## config.mk

```make
export PLATFORM = asap7
export DESIGN_NAME = tt_bin_clock_set_ctrl
export DESIGN_NICKNAME = d
export VERILOG_FILES = /design/src/rtl/tt_bin_clock_set_ctrl.sv
export SDC_FILE = /design/constraint.sdc
export NUM_CORES = 1
export LEC_CHECK = 0
export ABC_AREA = 1
export BUFFER_PORTS_ARGS = -buffer_cell BUFx4_ASAP7_75t_R
export CAP_MARGIN = 20
export CORE_MARGIN = 1.5
export CORE_UTILIZATION = 55
export CORNER = TC
export DETAILED_ROUTE_END_ITERATION = 7
export PLACE_DENSITY = 0.84
export SYNTH_ARGS = -nofsm -noshare
export SYNTH_HDL_FRONTEND = slang
export SYNTH_SLANG_ARGS = --single-unit
```

## constraint.sdc

```tcl
# times in ps, capacitances in fF
create_clock -name clk_i -period 330 [get_ports clk_i]
set_clock_uncertainty 10 [all_clocks]
set_input_delay 33 -clock clk_i [delete_from_list [all_inputs] [get_ports clk_i]]
set_output_delay 33 -clock clk_i [all_outputs]
set_load 1 [all_outputs]
```

## src/rtl/tt_bin_clock_set_ctrl.sv

```systemverilog
// Binary clock set-input front end: sync, debounce, edge detect and step-pulse FSM.
// Define SET_REPEAT_EN to build the auto-repeat FSM; otherwise each press gives one pulse.
module tt_bin_clock_set_ctrl #(
    parameter int unsigned DB_CYCLES     = 50000,
    parameter int unsigned REPEAT_DELAY  = 500000,
    parameter int unsigned REPEAT_PERIOD = 100000
) (
    input  logic clk_i,
    input  logic rstn_i,
    input  logic time_set_i,
    input  logic id_switch_i,
    input  logic hour_btn_i,
    input  logic minute_btn_i,
    input  logic seconds_btn_i,
    output logic set_mode_o,
    output logic step_up_o,
    output logic step_hour_o,
    output logic step_minute_o,
    output logic step_seconds_o
);

    localparam int unsigned DbW = $clog2(DB_CYCLES);
    localparam logic [DbW-1:0] DbLast = DbW'(DB_CYCLES - 1);

    if (DB_CYCLES < 2 || REPEAT_DELAY < 2 || REPEAT_PERIOD < 2) begin : gen_bad_params
        $error("tt_bin_clock_set_ctrl: DB_CYCLES, REPEAT_DELAY, REPEAT_PERIOD must be >= 2");
    end

    typedef enum logic [1:0] {StIdle, StDelay, StRepeat, StHeld} state_e;

    logic [4:0]     raw;
    logic [4:0]     sync1_q, sync2_q;
    logic [1:0]     sync_vld_q;
    logic           set_mode;
    logic [2:0]     btn;
    logic [2:0]     db_q, db_d_q, rise_q, armed_q;
    logic [DbW-1:0] db_cnt_q [3];
    logic [2:0]     pick, sel_q, step_q;
    logic           held;
    state_e         state_q;

    assign raw      = {seconds_btn_i, minute_btn_i, hour_btn_i, id_switch_i, time_set_i};
    assign set_mode = sync2_q[0];
    assign btn      = sync2_q[4:2];

    always_ff @(posedge clk_i or negedge rstn_i) begin
        if (!rstn_i) begin
            sync1_q <= '0;
            sync2_q <= '0;
        end else begin
            sync1_q <= raw;
            sync2_q <= sync1_q;
        end
    end

    // A button is armed only once it has been seen low after reset, so a button held
    // through reset must be released and pressed again before it can step.
    always_ff @(posedge clk_i or negedge rstn_i) begin
        if (!rstn_i) begin
            sync_vld_q <= '0;
            armed_q    <= '0;
            db_q       <= '0;
            db_d_q     <= '0;
            rise_q     <= '0;
            for (int i = 0; i < 3; i++) db_cnt_q[i] <= '0;
        end else begin
            sync_vld_q <= {sync_vld_q[0], 1'b1};
            if (sync_vld_q[1]) armed_q <= armed_q | ~btn;
            db_d_q <= db_q;
            rise_q <= db_q & ~db_d_q & armed_q;
            for (int i = 0; i < 3; i++) begin
                if (btn[i] == db_q[i]) begin
                    db_cnt_q[i] <= '0;
                end else if (db_cnt_q[i] == DbLast) begin
                    db_q[i]     <= ~db_q[i];
                    db_cnt_q[i] <= '0;
                end else begin
                    db_cnt_q[i] <= db_cnt_q[i] + 1'b1;
                end
            end
        end
    end

    // Priority hour > minute > seconds; lower-priority simultaneous rises are dropped.
    always_comb begin
        pick = 3'b000;
        if (rise_q[0])      pick = 3'b001;
        else if (rise_q[1]) pick = 3'b010;
        else if (rise_q[2]) pick = 3'b100;
    end

    assign held = |(db_q & sel_q);

`ifdef SET_REPEAT_EN
    localparam int unsigned RptMax = (REPEAT_DELAY > REPEAT_PERIOD) ? REPEAT_DELAY
                                                                    : REPEAT_PERIOD;
    localparam int unsigned RptW = $clog2(RptMax);
    localparam logic [RptW-1:0] RptDelayLd  = RptW'(REPEAT_DELAY - 1);
    localparam logic [RptW-1:0] RptPeriodLd = RptW'(REPEAT_PERIOD - 1);

    logic [RptW-1:0] rpt_cnt_q;

    always_ff @(posedge clk_i or negedge rstn_i) begin
        if (!rstn_i) begin
            state_q   <= StIdle;
            sel_q     <= '0;
            step_q    <= '0;
            rpt_cnt_q <= '0;
        end else begin
            step_q <= '0;
            if (!set_mode) begin
                state_q <= StIdle;
            end else begin
                case (state_q)
                    StIdle: begin
                        if (|pick) begin
                            step_q    <= pick;
                            sel_q     <= pick;
                            rpt_cnt_q <= RptDelayLd;
                            state_q   <= StDelay;
                        end
                    end
                    StDelay, StRepeat: begin
                        if (!held) begin
                            state_q <= StIdle;
                        end else if (rpt_cnt_q == '0) begin
                            step_q    <= sel_q;
                            rpt_cnt_q <= RptPeriodLd;
                            state_q   <= StRepeat;
                        end else begin
                            rpt_cnt_q <= rpt_cnt_q - 1'b1;
                        end
                    end
                    default: state_q <= StIdle;
                endcase
            end
        end
    end
`else
    always_ff @(posedge clk_i or negedge rstn_i) begin
        if (!rstn_i) begin
            state_q <= StIdle;
            sel_q   <= '0;
            step_q  <= '0;
        end else begin
            step_q <= '0;
            if (!set_mode) begin
                state_q <= StIdle;
            end else begin
                case (state_q)
                    StIdle: begin
                        if (|pick) begin
                            step_q  <= pick;
                            sel_q   <= pick;
                            state_q <= StHeld;
                        end
                    end
                    StHeld: begin
                        if (!held) state_q <= StIdle;
                    end
                    default: state_q <= StIdle;
                endcase
            end
        end
    end
`endif

    assign set_mode_o     = set_mode;
    assign step_up_o      = sync2_q[1];
    assign step_hour_o    = step_q[0];
    assign step_minute_o  = step_q[1];
    assign step_seconds_o = step_q[2];

endmodule

```

# Word level (Yosys, flattened, before mapping)
# Index checks and enable logic that the tools add are counted.
totals:
  reg_bits: 80
  inputBits: 7
classes:
  n_addsub: 3
  n_eq_ne: 9
  mux: 16
  n_bitwise: 12
  reduce_logical: 8
op_table:
  columns: ["operator", "n"]
  rows:
  - ["$mux 16", 6]
  - ["$add 16x1->16 const B", 3]
  - ["$eq 16x16->1 const B", 3]
  - ["$mux 3", 6]
  - ["$and 3x3->3", 3]
  - ["$reduce_and 2->1", 4]
  - ["$mux 2", 3]
  - ["$ne 3x3->1 const B", 2]
  - ["$not 1->1", 6]
  - ["$not 3->3", 2]
  - ["$reduce_or 3->1", 2]
  - ["$pmux 2 s2", 1]
  - ["$eq 1x1->1", 3]
  - ["$or 3x3->3", 1]
  - ["$reduce_and 3->1", 1]
  - ["$eq 2x2->1 const B", 1]
  - ["$logic_not 2->1", 1]

# Logic depth before layout (Yosys ltp)
# Gate-level depths: netlist (run 1).
depth:
  depth_word: 7
  mapped_depth: 8
  ltp_nobuf: 7

# Least setup slack after synthesis (run 1)
# No wires, ideal clock.
synth_path:
  path_kind: "reg-to-reg"
  from: "reg db_cnt_q[37] (netlist bit)"
  to: "reg db_cnt_q[41] (netlist bit)"
  arrival_ps: 189.2
  required_time_ps: 291.7
  slack_ps: 102.5
  path_stages_with_launch: 6
  path_buffers: 0
  path_cell_list: "DFFASRHQNx1 -> NAND2x1 -> NOR2x1 -> NAND2x1 -> OAI21x1 -> AOI21x1"
synth_between:
  elab_chain_len: 3
  elab_cells_between_ends: 4
synth_lines:
  columns: ["item", "line_no", "source"]
  rows:
  - ["start, declared", "37", "logic [DbW-1:0] db_cnt_q [3];"]
  - ["start signal, assigned by index", "78", "db_cnt_q[i] <= db_cnt_q[i] + 1'b1;"]
  - ["$add 16x1->16 or $eq 16x16->1 (tied branches)", "78, 74", null]
  - ["$mux 16 (*)", "74", "end else if (db_cnt_q[i] == DbLast) begin"]
  - ["$mux 16 (*)", "72", "if (btn[i] == db_q[i]) begin"]
# Every way passes the cells marked *; elsewhere a longest branch is shown, timed or not.
# A chain may end at the register's enable or synchronous reset.

# Worst setup path in the final report (run 1)
layout_path:
  from: "reg db_cnt_q[4] (netlist bit)"
  to: "reg db_cnt_q[14] (netlist bit)"
# Same word-level chain as after synthesis.

==> metrics.yaml, run 1 <==
status:
  status: "completed"
global_routing:
  grt-busiest-layer: "M2"
  use_m4_pct: 1.26
  grtUsageTotal_pct: 6.29
  grt_pass1_wl_mm: 1.64
  overflow: 0
  m2_usage_pct: 14.2
  use_m3_pct: 13.1
  grt_pass1_vias: 3756
  grt_max_degree: 80
timing:
  setup_tns_ps: 0
  holdWs_ps: 3.88
  max_slew.worst_pin.slew_ps: 191
  rsz0062_at_grt: "no"
  setup_ws_ps: 79.9
  finalCriticalPeriod_ps: 250
  finalHoldViolations: 0
  maxSlewViolCount: 0
  timing.final.crit_share_pct: 75.8
  setup_viol: 0
  max_slew_margin_pct: 40.4
  fmax_mhz: 4000
place:
  io_buffer_count: 11
  dpl_cell_area_um2: 70.9
  hpwl_um: 698
  preCtsSetupSlack_ps: 77.3
  placedCellCount: 623
  finalWeightedCongestion: 0.524
detailed_routing:
  wl_um: 934
  final_antenna_net_count: 0
  drc_errors: 0
  route.m3.wl_um: 485
  drt-m2-wl_um: 379
  drt-vias-per-instance: 5.90
  drt-wirelength-per-cell_um: 1.43
  wl_m4_um: 48
  vias: 3859
  first_pass_iters: 3
  drtIter0Drc: 99
clocking:
  insertion_delay_ps: 63
  cts_hold_buf: 16
  cts_buffers: 9
  cts_setup_buffers: 0
  cts_tree: "built"
  cts.sinks: 79
  cts_root_buf: "BUFx4"
  cts.clk_slew.worst_paths_ps: 25
  clock_tree.buffer_depth: 2
  htreeDepth: 3
  cts_resized: 0
critical_path:
  cp.required_ps: 364
  reg2reg_slack_ps: 80
  slowest_stage: "DFFASRHQNx1"
  crit_chain: "NAND2x2 -> NOR2x1 -> NAND2x1 -> OAI21x1 -> AOI21x1"
  arrival_ps: 284
  reg2reg_depth: 5
  startpoint_type: "register"
  crit_fanout: 6
  slowest_delay_ps: 100
  r2r-start: "db_cnt_q[4]"
  r2r_end: "db_cnt_q[14]"
  crit_path_end_kind: "register"
  criticalPathCategory: "register to register"
synth:
  synth-adder-area-share_pct: 0
  synth.distinct_cells: 24
  netlist_instances: 460
  synth-simple-area-share_pct: 33.1
  synthXorXnorAreaFrac_pct: 2.97
  ys_seq_area_share_pct: 46.2
  ys_warn_count: 1
  syn_avg_cell_area_um2: 0.141
  ys_seq_elements: 79
  synth_area_um2: 64.8
  synth_compound_area_share_pct: 10.6
  synth_comb_area_leader: "simple AND/OR/NAND/NOR gates"
flow_run:
  cap_violations: 0
power:
  p_per_area_mw_per_mm2: 5480
  p_leak_nw: 46.5
  peakVddDrop_mv: 3.11
die:
  io_pins: 12
  start_util_pct: 57.0
  core_area_um2: 114
  rows: 39
  fp.dieH_um: 13.9
  die_w_um: 13.9
  die_area_um2: 192
final_layout:
  num_antenna_cells: 0
  synthToLayoutAreaGrowth_pct: 14.1
  num-nets-final: 579
  final_cell_area_um2: 73.9
  instances_no_fill: 654
  layout-drive-gt1-share_pct: 18.2
worst_hold_path:
  hold_class: "input pin to async pin"
-- cell usage in the layout, fill, tap and decap left out, drive strengths merged --
master,instances
XNOR2,6
OA21,1
AOI21,21
DFFASRHQN,79
NAND2,74
AO21,19
TIEHI,80
XOR2,6
INV,84
OA22,1
NAND3,11
AND2,9
OR3,2
NOR2,100
OR2,2
BUF,41
AOI221,1
AND3,19
OAI21,20
-- registers in the layout, indices dropped and copies added (netlist names), 3 cells and up --
register	cells
db_cnt_q	48
sync1_q	5
sync2_q	5
armed_q	3
db_d_q	3
db_q	3
rise_q	3
sel_q	3
step_q	3
-- power by group --
part / total [mW] / internal, mW / switching [mW] / leakage [nW]
Sequential: 0.179 / 0.175 / 0.00444 / 11.9
Combinational: 0.0323 / 0.0103 / 0.0220 / 32.2
Clock: 0.194 / 0.101 / 0.0928 / 2.40
-- kinds of logic (layout without fill, tap and decap cells) --
group / Yosys count / in the layout
simple gates: 217 / 217
buf+inv: 88 / 125
flops: 79 / 79
compound gates: 63 / 63
xor+xnor: 12 / 12
other cells: 1 / 80
-- synth_stat cells --
cell type / n / area, µm²
OAI21x1: 20 / 2.33
AO21x1: 19 / 1.66
INVx2: 11 / 0.642
TIEHIx1: 1 / 0.0437
BUFx6f: 5 / 0.729
AOI21x1: 21 / 2.45
OA22x2: 1 / 0.146
NOR2x2: 20 / 2.92
INVx1: 72 / 3.15
OA21x2: 1 / 0.102
DFFASRHQNx1: 79 / 29.9
NOR2x1: 80 / 7.00
OR2x4: 1 / 0.117
NAND2x1: 67 / 5.86
NAND3x1: 11 / 1.76
XOR2x2: 6 / 0.962
XNOR2x2: 6 / 0.962
OR2x2: 1 / 0.0875
AND2x2: 8 / 0.700
NAND2x2: 7 / 1.02
AND2x4: 1 / 0.146
AND3x1: 19 / 1.66
AOI221x1: 1 / 0.204
OR3x1: 2 / 0.175
-- worst max-delay path by stage --
stage,cells after the start,slack [ps],to,startpoint
after floorplan,5,102,db_cnt_q[41],db_cnt_q[37]
after global placement,5,83,db_cnt_q[9],db_cnt_q[4]
after detailed placement,5,77,db_cnt_q[9],db_cnt_q[4]
after CTS,5,80,db_cnt_q[14],db_cnt_q[4]
after global routing,5,73,db_cnt_q[9],db_cnt_q[4]
final,5,80,db_cnt_q[14],db_cnt_q[4]
-- stage by stage --
stage,total power [mW],utilization (%)
floorplan,0.204,-
global placement,0.213,62.3
detailed placement,0.213,62.3
CTS,0.408,65.0
global route,0.420,65.0
finish,0.405,65.0
-- critical path: cells and delay by family (launching register included) --
family | cells | cell delay [ps]
AND/OR/NAND/NOR | 3 | 66
flip-flops | 1 | 100
AO/OA/AOI/OAI | 2 | 53
-- routing by layer --
metal,share of wire [%],vias up
M1,-,1535
M2,41,2188
M3,52,117
M4,5.1,19
M5,2.1,0
M6,0,0
M7,0,-
-- cell type report --
cell class	count	area, µm²
timing repair buffer	27	2.29
inverter	83	3.79
tap	78	2.27
fill	599	39.8
sequential	79	29.9
clock inverter	1	0.0875
clock buffer	14	1.78
multi-input combinational	292	30.3
tie	80	3.50
Power figures use the tool's default switching activity.
==> inputs of run 2 (changes only) <==
--- a/config.mk
+++ b/config.mk
@@ -12,7 +12,7 @@
 export CORE_UTILIZATION = 55
 export CORNER = TC
 export DETAILED_ROUTE_END_ITERATION = 7
-export PLACE_DENSITY = 0.84
+export PLACE_DENSITY = 0.87
 export SYNTH_ARGS = -nofsm -noshare
 export SYNTH_HDL_FRONTEND = slang
 export SYNTH_SLANG_ARGS = --single-unit
==> constraint.sdc (replaced) <==
# times in ps, capacitances in fF
create_clock -name clk_i -period 230 [get_ports clk_i]
set_clock_uncertainty 10 [all_clocks]
set_input_delay 23 -clock clk_i [delete_from_list [all_inputs] [get_ports clk_i]]
set_output_delay 23 -clock clk_i [all_outputs]
set_load 1 [all_outputs]
==> run 2 against run 1 <==
  * The flow now finishes with violations (setup timing)
  * Core utilization rose by 7.1 points
  * Die area stayed put
  * Clock power is 37% higher
  * Critical path depth did not move
  * Critical endpoint is now db_cnt_q[15]
  * Largest power group unchanged
==> metrics.yaml, run 2 (synthesized netlist as in run 1, its figures left out) <==
die:
  rows: 39  # unchanged
  fp.dieH_um: 13.9  # unchanged
  io_pins: 12  # unchanged
  die_w_um: 13.9  # unchanged
  core_area_um2: 114  # unchanged
  die_area_um2: 192  # unchanged
  start_util_pct: 57.0  # unchanged
critical_path:
  r2r-start: "db_cnt_q[7]"
  r2r_end: "db_cnt_q[15]"
  endpoint: "db_cnt_q[15]"
  reg2reg_slack_ps: -4  # -84 ps
  criticalPathCategory: "register to register"
  cp.required_ps: 265  # -99 ps
  reg2reg_depth: 5  # unchanged
  startpoint_type: "register"
  arrival_ps: 269  # -15 ps
  crit_fanout: 6  # unchanged
  crit_path_end_kind: "register"
  crit_path_start: "db_cnt_q[7]"
detailed_routing:
  drc_errors: 0  # unchanged
  vias: 4233  # +9.7%
  first_pass_iters: 4  # +1
  drtIter0Drc: 99  # unchanged
  wl_mm: 1.11  # +18%
  drt-wirelength-per-cell_um: 1.51  # +5.4%
  final_antenna_net_count: 0  # unchanged
  drt-vias-per-instance: 5.77  # -2.3%
timing:
  setup_ws_ps: -3.79  # -83.7 ps
  max_slew.worst_pin.slew_ps: 173  # -17.9 ps
  maxSlewViolCount: 0  # unchanged
  setup_viol: 5  # +5
  finalHoldViolations: 0  # unchanged
  timing.final.crit_share_pct: 102  # +26 points
  finalCriticalPeriod_ps: 234  # -16.3 ps
  rsz0062_at_grt: "yes"
  max_slew_margin_pct: 46.0  # +5.6 points
  fmax_mhz: 4280  # +7.0%
place:
  preCtsSetupSlack_ps: -7.25  # -84.5 ps
  dpl_cell_area_um2: 75.7  # +6.8%
  hpwl_um: 817  # +17%
  io_buffer_count: 11  # unchanged
  finalWeightedCongestion: 0.518  # -1.2%
final_layout:
  layout-drive-gt1-share_pct: 30.8  # +13 points
  final_cell_area_um2: 82.1  # +11%
  synthToLayoutAreaGrowth_pct: 26.7
  largestRegisters: "db_cnt_q: 48 flops, sync1_q: 5 flops, sync2_q: 5 flops"
  largest_reg_flops: 48  # unchanged
  num_antenna_cells: 0  # unchanged
  num-nets-final: 658  # +14%
  mostFrequentLayoutCells: "TIEHIx1, DFFASRHQNx1, NOR2x1, INVx1, BUFx3"
  top_register: "db_cnt_q"
  layout.cells.most_common: "TIEHIx1"
  finish.utilization_pct: 72.2  # +7.1 points
clocking:
  cts_tree: "built"
  insertion_delay_ps: 65  # +2 ps
  cts.clk_slew.worst_paths_ps: 26  # about the same
  htreeDepth: 3  # unchanged
  cts_buffers: 9  # unchanged
  clock_tree.buffer_depth: 2  # unchanged
  cts_root_buf: "BUFx4"
  cts.sinks: 79  # unchanged
power:
  p_per_area_mw_per_mm2: 7050  # +28%
  p_leak_nw: 63.5  # +37%
  peakVddDrop_mv: 4.52  # +45%
status:
  status: "finished, violations left"
  violations: "setup timing"
global_routing:
  grtUsageTotal_pct: 7.22  # +0.93 points
  grt_pass1_wl_mm: 1.84  # +12%
  overflow: 0  # unchanged
  grt_pass1_vias: 4085  # +8.8%
  grt_max_degree: 38  # -53%
flow_run:
  cap_violations: 0  # unchanged
worst_hold_path:
  hold_class: "input pin to register"
-- run 2: repair_timing --
action,CTS,global route
endpoints found under the hold margin,42,1
endpoints found under the setup margin,16,27
setup buffers,9,15
pin swaps,7,26
resized for setup,3,16
hold buffers,19,1
-- run 2: worst min-delay path by stage --
stage | to | slack, ps | from | cells past startpoint
after floorplan | armed_q[0] | -8 | rstn_i | 0
after global placement | sync1_q[1] | 26 | id_switch_i | 1
after detailed placement | sync1_q[4] | 26 | seconds_btn_i | 1
after CTS | sync1_q[3] | 3 | minute_btn_i | 4
after global routing | sync1_q[2] | 0.2 | hour_btn_i | 4
final | sync1_q[2] | 4 | hour_btn_i | 4
-- run 2: final cells by class --
class,instances,area (µm²)
inverter,83,3.86
sequential,79,29.9
clock inverter,5,0.481
timing repair buffer,106,9.67
multi-input combinational,292,31.0
tie,80,3.50
tap,78,2.27
clock buffer,11,1.30
fill,500,31.7
-- run 2: per-stage QoR --
step           hold WS [ps]  instances  TNS [ps]  power [mW]
2_1_floorplan         -8.16        539         0       0.292
3_3_place_gp           25.6        674     -15.6       0.311
3_5_place_dp           25.6        674     -47.8       0.312
4_1_cts                2.59        718     -5.02       0.578
5_1_grt               0.214        734     -80.2       0.599
6_report               3.98        734     -11.3       0.578
-- run 2: critical path, cell delays in order (launching register included) --
cell and delay, ps:
DFFASRHQNx1 84, NAND2x1 26, NOR2x1 16, NAND2x1 21, OAI21x1 34, AOI21x1 22
-- run 2: routing by layer --
layer  up-vias  track usage (%)  wire length, µm  part of all wire, %
M5           2             1.82               18                  1.6
M3         170             15.6              608                   55
M6           0                0                0                    0
M2        2347             15.6              396                   36
M7           -                0                0                    0
M1        1694                -                -                    -
M4          20             1.97               82                  7.4
-- run 2: power breakdown --
part	internal [mW]	leakage (nW)	switching, mW	total, mW
Combinational	0.0212	49.4	0.0352	0.0565
Sequential	0.250	11.9	0.00563	0.256
Clock	0.115	2.21	0.151	0.266
Total	0.386	63.5	0.192	0.578
==> inputs of run 3 (changes only) <==
==> constraint.sdc (replaced) <==
# times in ps, capacitances in fF
create_clock -name clk_i -period 230 [get_ports clk_i]
set_clock_uncertainty 10 [all_clocks]
set_input_delay 11.5 -clock clk_i [delete_from_list [all_inputs] [get_ports clk_i]]
set_output_delay 11.5 -clock clk_i [all_outputs]
set_load 1 [all_outputs]
==> run 3 against run 2 <==
  * The flow still finishes with violations (setup timing)
  * Cell area increased by 0.60%
  * Non-clock buffer count grew 7
  * Final cell count up 0.95%
  * Via count up 1.8%
  * Sequential share of layout area fell by 0.22 points
  * Worst hold slack improved by 0.56 ps
  * Register-to-register slack barely moved
  * Sequential power about the same
  * Total power increased by 1.6%
==> metrics.yaml, run 3 (synthesized netlist as in run 1, its figures left out) <==
place:
  finalWeightedCongestion: 0.506  # -2.3%
  preCtsSetupSlack_ps: -4.53  # +2.72 ps
  io_buffer_count: 11  # unchanged
  hpwl_um: 763  # -6.7%
clocking:
  cts.clk_slew.worst_paths_ps: 25  # about the same
  htreeDepth: 3  # unchanged
  cts_root_buf: "BUFx4"
  cts_tree: "built"
  cts_buffers: 9  # unchanged
  insertion_delay_ps: 64  # -2 ps
  cts.sinks: 79  # unchanged
  clock_tree.buffer_depth: 2  # unchanged
timing:
  max_slew.worst_pin.slew_ps: 162  # -10.8 ps
  rsz0062_at_grt: "yes"
  finalHoldViolations: 0  # unchanged
  timing.final.crit_share_pct: 102  # +0.43 points
  setup_viol: 4  # -1
  setup_ws_ps: -4.78  # -0.988 ps
  fmax_mhz: 4260  # -0.42%
  max_slew_margin_pct: 49.3  # +3.4 points
  holdWs_ps: 4.54  # +0.561 ps
  finalCriticalPeriod_ps: 235  # +0.988 ps
  maxSlewViolCount: 0  # unchanged
global_routing:
  grt_max_degree: 80  # +110%
  m2_usage_pct: 15.8  # +0.16 points
  use_m3_pct: 14.4  # -1.2 points
  grtUsageTotal_pct: 6.90  # -0.32 points
  overflow: 0  # unchanged
  grt_pass1_wl_mm: 1.79  # -2.6%
  use_m4_pct: 1.34  # -0.63 points
  grt-busiest-layer: "M2"
  grt_pass1_vias: 4041  # -1.1%
power:
  p_per_area_mw_per_mm2: 7120  # +1.0%
  p_leak_nw: 64.4  # +1.5%
  peakVddDrop_mv: 4.61  # +1.9%
critical_path:
  cp_top_family: "flip-flops"
  crit_top_cell: "NAND2x1"
  reg2reg_slack_ps: -5  # about the same
  slowest_stage: "DFFASRHQNx1"
  worst-path-buf-inv: 2  # +2
  startpoint_type: "register"
  slowest_delay_ps: 79  # -5 ps
  arrival_ps: 271  # +2 ps
  criticalPathCategory: "register to register"
  crit_path_end_kind: "register"
  crit_fanout: 3  # -3
  crit_chain: "BUFx3 -> NOR2x2 -> NAND2x1 -> INVx1 -> NAND2x1 -> AO21x1 -> NOR2x1"
  cp.required_ps: 266  # about the same
die:
  start_util_pct: 57.0  # unchanged
  die_w_um: 13.9  # unchanged
  fp.dieH_um: 13.9  # unchanged
  core_area_um2: 114  # unchanged
  die_area_um2: 192  # unchanged
  io_pins: 12  # unchanged
  rows: 39  # unchanged
detailed_routing:
  vias: 4308  # +1.8%
  wl_mm: 1.08  # -2.2%
  drc_errors: 0  # unchanged
  drt-wirelength-per-cell_um: 1.46  # -3.1%
  final_antenna_net_count: 0  # unchanged
  drtIter0Drc: 101  # +2.0%
  first_pass_iters: 3  # -1
  drt-vias-per-instance: 5.81  # +0.81%
final_layout:
  mostFrequentLayoutCells: "TIEHIx1, DFFASRHQNx1, NOR2x1, INVx1, BUFx3"
  num-nets-final: 665  # +1.1%
  num_antenna_cells: 0  # unchanged
  synthToLayoutAreaGrowth_pct: 27.4
  top_register: "db_cnt_q"
  layout.cells.most_common: "TIEHIx1"
  fillCellCount: 476  # -4.8%
  largestRegisters: "db_cnt_q: 48 flops, sync1_q: 5 flops, sync2_q: 5 flops"
  largest_reg_flops: 48  # unchanged
  layout-drive-gt1-share_pct: 30.6  # -0.17 points
status:
  violations: "setup timing"
  status: "finished, violations left"
flow_run:
  cap_violations: 0  # unchanged
worst_hold_path:
  hold_class: "input pin to async pin"
-- run 3: cell types whose count changed in the layout (fill, tap and decap cells not counted), moves of 2 or more --
cell	previous run	this run
INVx2	16	12
BUFx3	66	70
NAND2x2	12	10
BUFx2	20	24
INVx1	67	71
NAND2x1	62	64
-- run 3: path summary, 6_finish.rpt --
| kind | endpoint | start | cells past startpoint |
|---|---|---|---|
| max in group asynchronous | db_cnt_q[41] | rstn_i | 5 |
| worst max-delay path | db_cnt_q[7] | db_cnt_q[3] | 7 |
| worst min register to register | sync_vld_q[1] | sync_vld_q[0] | 1 |
| min in group clk_i | sync1_q[2] | hour_btn_i | 5 |
| worst max register to register | db_cnt_q[7] | db_cnt_q[3] | 7 |
| worst min-delay path | db_cnt_q[13] | rstn_i | 5 |
-- run 3: final cells by class --
| cell class | count | area (µm²) | area share, % |
|---|---|---|---|
| tap | 78 | 2.27 | 2.76 |
| clock buffer | 13 | 1.57 | 1.91 |
| multi-input combinational | 292 | 30.9 | 37.4 |
| tie | 80 | 3.50 | 4.24 |
| timing repair buffer | 113 | 10.3 | 12.4 |
| clock inverter | 3 | 0.277 | 0.336 |
| inverter | 83 | 3.81 | 4.61 |
| sequential | 79 | 29.9 | 36.3 |
-- run 3: worst reg2reg max path: stages (launching register included) --
cell	delay (ps)
DFFASRHQNx1	79
BUFx3	31
NOR2x2	10
NAND2x1	16
INVx1	15
NAND2x1	18
AO21x1	28
NOR2x1	11
-- run 3: power breakdown --
group | switching [mW] | internal, mW
clock network | 0.143 | 0.132
registers | 0.00563 | 0.250
logic | 0.0349 | 0.0217
-- run 3: stage by stage --
step / utilization [%] / TNS [ps] / power (mW) / instances / instance area, µm²
global route: 72.6 / -92.2 / 0.608 / 741 / 82.6
floorplan: - / 0 / 0.292 / 539 / 68.2
finish: 72.6 / -11.1 / 0.587 / 741 / 82.6
detailed placement: 66.4 / -21.1 / 0.310 / 672 / 75.5
CTS: 70.3 / -2.26 / 0.589 / 719 / 79.9
global placement: 66.4 / -12.0 / 0.310 / 672 / 75.5
-- run 3: what timing repair did --
action | in CTS | in global routing
hold buffers | 23 | 1
endpoints found under the hold margin | 84 | 3
setup endpoints to repair | 9 | 28
pin swaps | 6 | 31
setup buffers | 8 | 21
-- run 3: metal layers --
layer	part of all wire, %	wire length, µm
M5	2.1	23
M6	0	0
M2	37	402
M3	53	578
M7	0	0
M4	7.1	77
